<file path="src/rtl/sm4_tau_pipe.sv">
// SM4 tau / L / L' transform engine, two-stage elastic pipeline.
// Stage 1 holds S-box outputs, stage 2 holds the linear transform result.
module sm4_tau_pipe #(
    parameter int LANES = 4
) (
    input  logic                  clk,
    input  logic                  rst_n,
    input  logic                  in_valid,
    output logic                  in_ready,
    input  logic [1:0]            in_mode,
    input  logic [32*LANES-1:0]   in_data,
    output logic                  out_valid,
    input  logic                  out_ready,
    output logic [1:0]            out_mode,
    output logic [32*LANES-1:0]   out_data,
    output logic                  busy
);

    localparam int DW = 32 * LANES;

    // First table byte sits in the top bits so entry b lives at {~b, 3'b0}
    localparam logic [2047:0] SBOX_TBL = {
        128'hd690e9fe_cce13db7_16b614c2_28fb2c05,
        128'h2b679a76_2abe04c3_aa441326_49860699,
        128'h9c4250f4_91ef987a_33540b43_edcfac62,
        128'he4b31ca9_c908e895_80df94fa_758f3fa6,
        128'h4707a7fc_f37317ba_83593c19_e6854fa8,
        128'h686b81b2_7164da8b_f8eb0f4b_70569d35,
        128'h1e240e5e_6358d1a2_25227c3b_01217887,
        128'hd4004657_9fd32752_4c3602e7_a0c4c89e,
        128'heabf8ad2_40c738b5_a3f7f2ce_f96115a1,
        128'he0ae5da4_9b341a55_ad933230_f58cb1e3,
        128'h1df6e22e_8266ca60_c02923ab_0d534e6f,
        128'hd5db3745_defd8e2f_03ff6a72_6d6c5b51,
        128'h8d1baf92_bbddbc7f_11d95c41_1f105ad8,
        128'h0ac13188_a5cd7bbd_2d74d012_b8e5b4b0,
        128'h8969974a_0c96777e_65b9f109_c56ec684,
        128'h18f07dec_3adc4d20_79ee5f3e_d7cb3948
    };

    function automatic logic [7:0] sbox(input logic [7:0] b);
        logic [10:0] w_idx;
        w_idx = {~b, 3'b000};
        return SBOX_TBL[w_idx +: 8];
    endfunction

    function automatic logic [31:0] l_round(input logic [31:0] b);
        return b
             ^ {b[29:0], b[31:30]}
             ^ {b[21:0], b[31:22]}
             ^ {b[13:0], b[31:14]}
             ^ {b[7:0],  b[31:8]};
    endfunction

    function automatic logic [31:0] l_key(input logic [31:0] b);
        return b
             ^ {b[18:0], b[31:19]}
             ^ {b[8:0],  b[31:9]};
    endfunction

    logic          r_s1_valid;
    logic [1:0]    r_s1_mode;
    logic [DW-1:0] r_s1_data;
    logic          r_s2_valid;
    logic [1:0]    r_s2_mode;
    logic [DW-1:0] r_s2_data;

    logic          w_s2_adv;
    logic          w_s1_adv;
    logic          w_push;
    logic [DW-1:0] w_tau;
    logic [DW-1:0] w_lin;

    assign w_s2_adv = !r_s2_valid || out_ready;
    assign w_s1_adv = !r_s1_valid || w_s2_adv;
    assign w_push   = in_valid && w_s1_adv;

    always_comb begin
        w_tau = '0;
        for (int i = 0; i < 4 * LANES; i++) begin
            if (in_mode == 2'b11) begin
                w_tau[8*i +: 8] = in_data[8*i +: 8];
            end else begin
                w_tau[8*i +: 8] = sbox(in_data[8*i +: 8]);
            end
        end
    end

    always_comb begin
        w_lin = r_s1_data;
        for (int k = 0; k < LANES; k++) begin
            case (r_s1_mode)
                2'b01:   w_lin[32*k +: 32] = l_round(r_s1_data[32*k +: 32]);
                2'b10:   w_lin[32*k +: 32] = l_key(r_s1_data[32*k +: 32]);
                default: w_lin[32*k +: 32] = r_s1_data[32*k +: 32];
            endcase
        end
    end

    always_ff @(posedge clk or negedge rst_n) begin
        if (!rst_n) begin
            r_s1_valid <= 1'b0;
            r_s1_mode  <= 2'b00;
            r_s1_data  <= '0;
        end else if (w_s1_adv) begin
            r_s1_valid <= in_valid;
            if (w_push) begin
                r_s1_mode <= in_mode;
                r_s1_data <= w_tau;
            end
        end
    end

    // Data only moves with a real beat so a stalled or empty output holds its value
    always_ff @(posedge clk or negedge rst_n) begin
        if (!rst_n) begin
            r_s2_valid <= 1'b0;
            r_s2_mode  <= 2'b00;
            r_s2_data  <= '0;
        end else if (w_s2_adv) begin
            r_s2_valid <= r_s1_valid;
            if (r_s1_valid) begin
                r_s2_mode <= r_s1_mode;
                r_s2_data <= w_lin;
            end
        end
    end

    assign in_ready  = w_s1_adv;
    assign out_valid = r_s2_valid;
    assign out_mode  = r_s2_mode;
    assign out_data  = r_s2_data;
    assign busy      = r_s1_valid | r_s2_valid;

endmodule

</file>
<file path="config.mk">
export PLATFORM = ihp-sg13g2
export DESIGN_NAME = sm4_tau_pipe
export DESIGN_NICKNAME = d
export VERILOG_FILES = /design/src/rtl/sm4_tau_pipe.sv
export SDC_FILE = /design/constraint.sdc
export NUM_CORES = 2
export LEC_CHECK = 0
export BUFFER_PORTS_ARGS = -buffer_cell sg13g2_buf_4
export CORE_ASPECT_RATIO = 2
export CORE_MARGIN = 20
export CORE_UTILIZATION = 54
export DETAILED_ROUTE_END_ITERATION = 7
export PLACE_DENSITY = 0.81
export SLEW_MARGIN = 20
export SYNTH_ARGS = -nofsm -noshare
export SYNTH_HDL_FRONTEND = slang
export SYNTH_SLANG_ARGS = --single-unit
</file>
<file path="constraint.sdc">
create_clock -name clk -period 2.2 [get_ports clk]
set_clock_uncertainty 0.15 [all_clocks]
set_input_delay 0.44 -clock clk [delete_from_list [all_inputs] [get_ports clk]]
set_output_delay 0.44 -clock clk [all_outputs]
set_load 0.03 [all_outputs]
</file>
# After elaboration in Yosys (flattened, before gate mapping)
# Cells that the tools add are included.
# totals
inputBits,134
word_cells,93
out_inout_bits,133
reg_bits,262
# op_classes
bitwise_logic,41
n_reduce_logical,7
shifts,16
eq_ne,3
mux,20
# op_table
op,n
$shiftx A2048 B12 Y8 const A,16
$xor A32 B32 Y32,24
$pmux W32 S2,4
$mux W8,16
$not A8 Y8,16
$eq A2 B2 Y1 const B,2
$reduce_and A2 Y1,2
$eq A2 B1 Y1 const B,1
$logic_not A1 Y1,2
$logic_or A1 B1 Y1,2
$logic_and A1 B1 Y1,1
$or A1 B1 Y1,1

# Depth between registers and ports, before layout
# logic_depth
depth_word,5
ltp_mapped,11
mapped_depth_nobuf,7

# Worst setup path before layout
# OpenSTA, ideal clock, no wires.
# synth_timing
path_type,input port to flip-flop
startpoint,in in_data[98]
endpoint,reg r_s1_data[96]
cell_stages,10
n_path_buf,3
arrival_ps,1387
setup_time_ps,130
t_required_ps,1920
path_slack_ps,533
path_cell_list,buf_8 -> buf_16 -> or2_2 -> buf_16 -> o21ai_1 -> a22oi_1 -> a221oi_1 -> a21oi_1 -> a221oi_1 -> a22oi_1
# synth_via
elab_chain_len,3
# synth_rtl
item,line,text
"start, declared",11,"input logic [32*LANES-1:0] in_data,"
$not A8 Y8,43,"w_idx = {~b, 3'b000};"
$shiftx A2048 B12 Y8,44,return SBOX_TBL[w_idx +: 8];
$mux W8,81,if (in_mode == 2'b11) begin
"end signal, assigned",109,r_s1_data <= w_tau;
"end, declared",63,logic [DW-1:0] r_s1_data;
# Every way passes these cells.
# A chain may end at the register's enable or synchronous reset.

# Worst setup path after layout
# layout_timing
startpoint,in in_data[48]
endpoint,reg r_s1_data[51]
# Same word-level chain as after synthesis.

==> flow_metrics.py <==
metrics = {
    "status": {
        "status": "finished with violations",
        "violations": "DRC",
    },
    "route": {
        "drt-metal2-wl_um": 186000,
        "postRouteAntennaNets": 0,
        "wl_um": 518000,
        "wl_per_cell_um": 38.5,
        "post-route-drc-count": 2,
        "viasPerCell": 8.34,
        "num_vias": 112321,
        "wl_metal4_um": 168000,
        "dr_wl_metal3_um": 158000,
        "first_pass_iters": 8,
        "drtIter0Drc": 19488,
    },
    "floorplan": {
        "rows": 190,
        "io_pins": 267,
        "nWellTaps": 0,
        "dieArea_mm2": 0.307,
        "coreArea_mm2": 0.260,
        "chipHeight_um": 763,
        "start_util_pct": 54.4,
        "die_x_um": 402,
    },
    "critical_path": {
        "path_class": "in2reg",
        "crit_fanout": 8,
        "arrival_ns": 2.14,
        "path_cells": "buf_4, buf_2, buf_1, nor2_1, buf_2, a21oi_1, o21ai_1, o21ai_1, nand3_1, a221oi_1, buf_1, nand3b_1",
        "startpoint_type": "input port",
        "cpPeakStageDelay_ns": 0.40,
        "crit_path_end_kind": "flop",
        "required_ns": 2.21,
        "slowest_stage": "a221oi_1",
    },
    "logic_synthesis": {
        "synth-seq-cells": 262,
        "synth_area_mm2": 0.141,
        "synth_top_area_share_pct": 12.8,
        "syn_inst": 12440,
        "yosys.area.top_type": "o21ai_1",
        "synthesis.nets": 12574,
        "netlist-cell-type-count": 40,
        "synth_warnings": 1,
        "yosys-top-cells-area": "o21ai_1 13%, dfrbpq_1 9.1%, buf_8 8.7%",
        "synthFlopType": "dfrbpq_1",
        "syn_avg_cell_area_um2": 11.4,
        "ys_seq_area_share_pct": 9.09,
    },
    "sta": {
        "post-route-period-util_pct": 96.8,
        "final-setup-viol-count": 0,
        "tightest_slew_ns": 0.501,
        "hold_slack_ns": 0.137,
        "hold_viol": 0,
        "setup_ws_ns": 0.0711,
        "drv_fanout": 0,
        "rsz0062_at_grt": "false",
        "max_freq_ghz": 0.470,
        "drv_slew": 0,
        "tns_ns": 0,
        "max_slew_margin_pct": 80.0,
        "fin_crit_ns": 2.13,
    },
    "place": {
        "port-buffer-count": 266,
        "dp_slack_ns": -0.110,
        "place_hpwl_um": 433000,
        "routabilityCongestion": 0.808,
    },
    "power_and_ir_drop": {
        "p_leak_nw": 8110,
        "vdd_ir_drop_max_mv": 12.7,
        "powerDensity_mw_per_mm2": 225,
    },
    "global_route": {
        "grt_max_degree": 9,
        "grt_pass1_vias": 95058,
        "grt_use_total_pct": 20.6,
        "grt-ovfl-total": 0,
        "grt_first_pass_wirelength_um": 730000,
        "antenna_found_initial": 0,
    },
    "clock_tree": {
        "post-cts-setup-buffers": 0,
        "cts-buffers-inserted": 42,
        "ctsResizeCount": 0,
        "postCtsHoldBufs": 0,
        "clockBufferDepth": 3,
        "htree_levels": 3,
        "cts.sinks": 262,
        "cts_tree": "done",
        "clk_pin_slew_worst_paths_ns": 0.03,
        "cts_root_buf": "buf_16",
        "clock_latency_ns": 0.30,
    },
    "layout": {
        "fill_cells": 15693,
        "diodes": 0,
        "syn2layout_area_growth_pct": -0.439,
        "mostFrequentLayoutCell": "buf_1",
        "final_nets": 13589,
        "mostFrequentLayoutCells": "2,222 x buf_1, 1,989 x o21ai_1, 1,148 x a21oi_1, 1,055 x nand2_1, 913 x nor2_1",
        "drive_above_1_share_pct": 8.80,
    },
    "flow_run": {
        "maxCapViolations": 0,
    },
    "worst_hold_path": {
        "holdCritPathClass": "reg2reg",
    },
}
-- synthesized netlist by cell type (all sizes together), types with 43 or more instances --
library cell,count
inv,211
nand3b,105
and3,43
a221oi,618
or2,187
o21ai,1989
nand2,1092
nor3,330
nor2,994
dfrbpq,262
and2,203
xor2,220
buf,2145
a21oi,1149
a22oi,661
xnor2,332
nand3,385
nand2b,428
nor2b,378
mux2,87
nand4,139
a21o,236
nor4,140
-- sequential cells by signal (all words and copies together), names as in the netlist --
register,count
out_data,128
out_mode,2
r_s1_mode,2
r_s1_data,128
r_s1_valid,1
out_valid,1
-- report_power, final --
part / switching [mW] / internal [mW]
clock network: 1.68 / 3.24
registers: 1.54 / 8.35
logic: 10.6 / 6.34
-- logic make-up (layout without fill, tap and decap cells) --
family | Yosys count | in the layout | share of synthesized area (%)
flops | 262 | 262 | 9.09
buf+inv | 2356 | 3377 | 22.3
compound gates | 4653 | 4653 | 33.7
simple gates | 4521 | 4521 | 27.9
xor+xnor | 552 | 552 | 5.67
mux | 96 | 96 | 1.36
-- layer usage --
metal,vias to the layer above,track usage (%),part of all wire (%)
Metal4,1755,16.4,32
Metal2,49055,48.5,36
Metal1,45970,-,-
Metal3,15541,21.4,30
Metal5,-,0.0401,1.2
-- worst paths after layout --
| kind | end | depth (start not counted) | slack [ns] | from |
|---|---|---|---|---|
| max | r_s1_data[51]$_DFFE_PN0P_ | 12 | 0.07 | in_data[48] |
| min | out_data[42]$_DFFE_PN0P_ | 2 | 0.14 | out_data[42]$_DFFE_PN0P_ |
| max reg2reg | out_data[32]$_DFFE_PN0P_ | 8 | 0.21 | r_s1_mode[1]$_DFFE_PN0P_ |
| min reg2reg | out_data[42]$_DFFE_PN0P_ | 2 | 0.14 | out_data[42]$_DFFE_PN0P_ |
| max in group asynchronous | r_s1_data[75]$_DFFE_PN0P_ | 4 | 0.95 | rst_n |
| min in group asynchronous | out_data[1]$_DFFE_PN0P_ | 1 | 0.30 | rst_n |
-- layout make-up --
type	count	area [um2]	share of cell area, %
Inverter	211	1290	0.920
Timing Repair Buffer	3116	27400	19.5
Multi-Input combinational cell	9822	97000	68.9
Clock buffer	49	2220	1.58
Clock inverter	1	7.26	0.00516
Sequential cell	262	12800	9.12
-- through the flow --
step | cell area (um2) | std cells | utilization (%) | power (mW)
6_report | 141000 | 13461 | 54.2 | 31.7
5_1_grt | 141000 | 13461 | 54.2 | 32.7
4_1_cts | 141000 | 13461 | 54.2 | 30.9
3_5_place_dp | 138000 | 13411 | 53.3 | 25.9
3_3_place_gp | 138000 | 13408 | 53.3 | 25.6
2_1_floorplan | 141000 | 12440 | - | 20.8
-- critical path: cells and delay by family --
| kind | cells | cell delay, ns |
|---|---|---|
| AOI/OAI and AO/OA | 4 | 0.78 |
| buffers and inverters | 5 | 0.61 |
| and+or+nand+nor | 3 | 0.30 |
(Power assumes the default switching activity.)
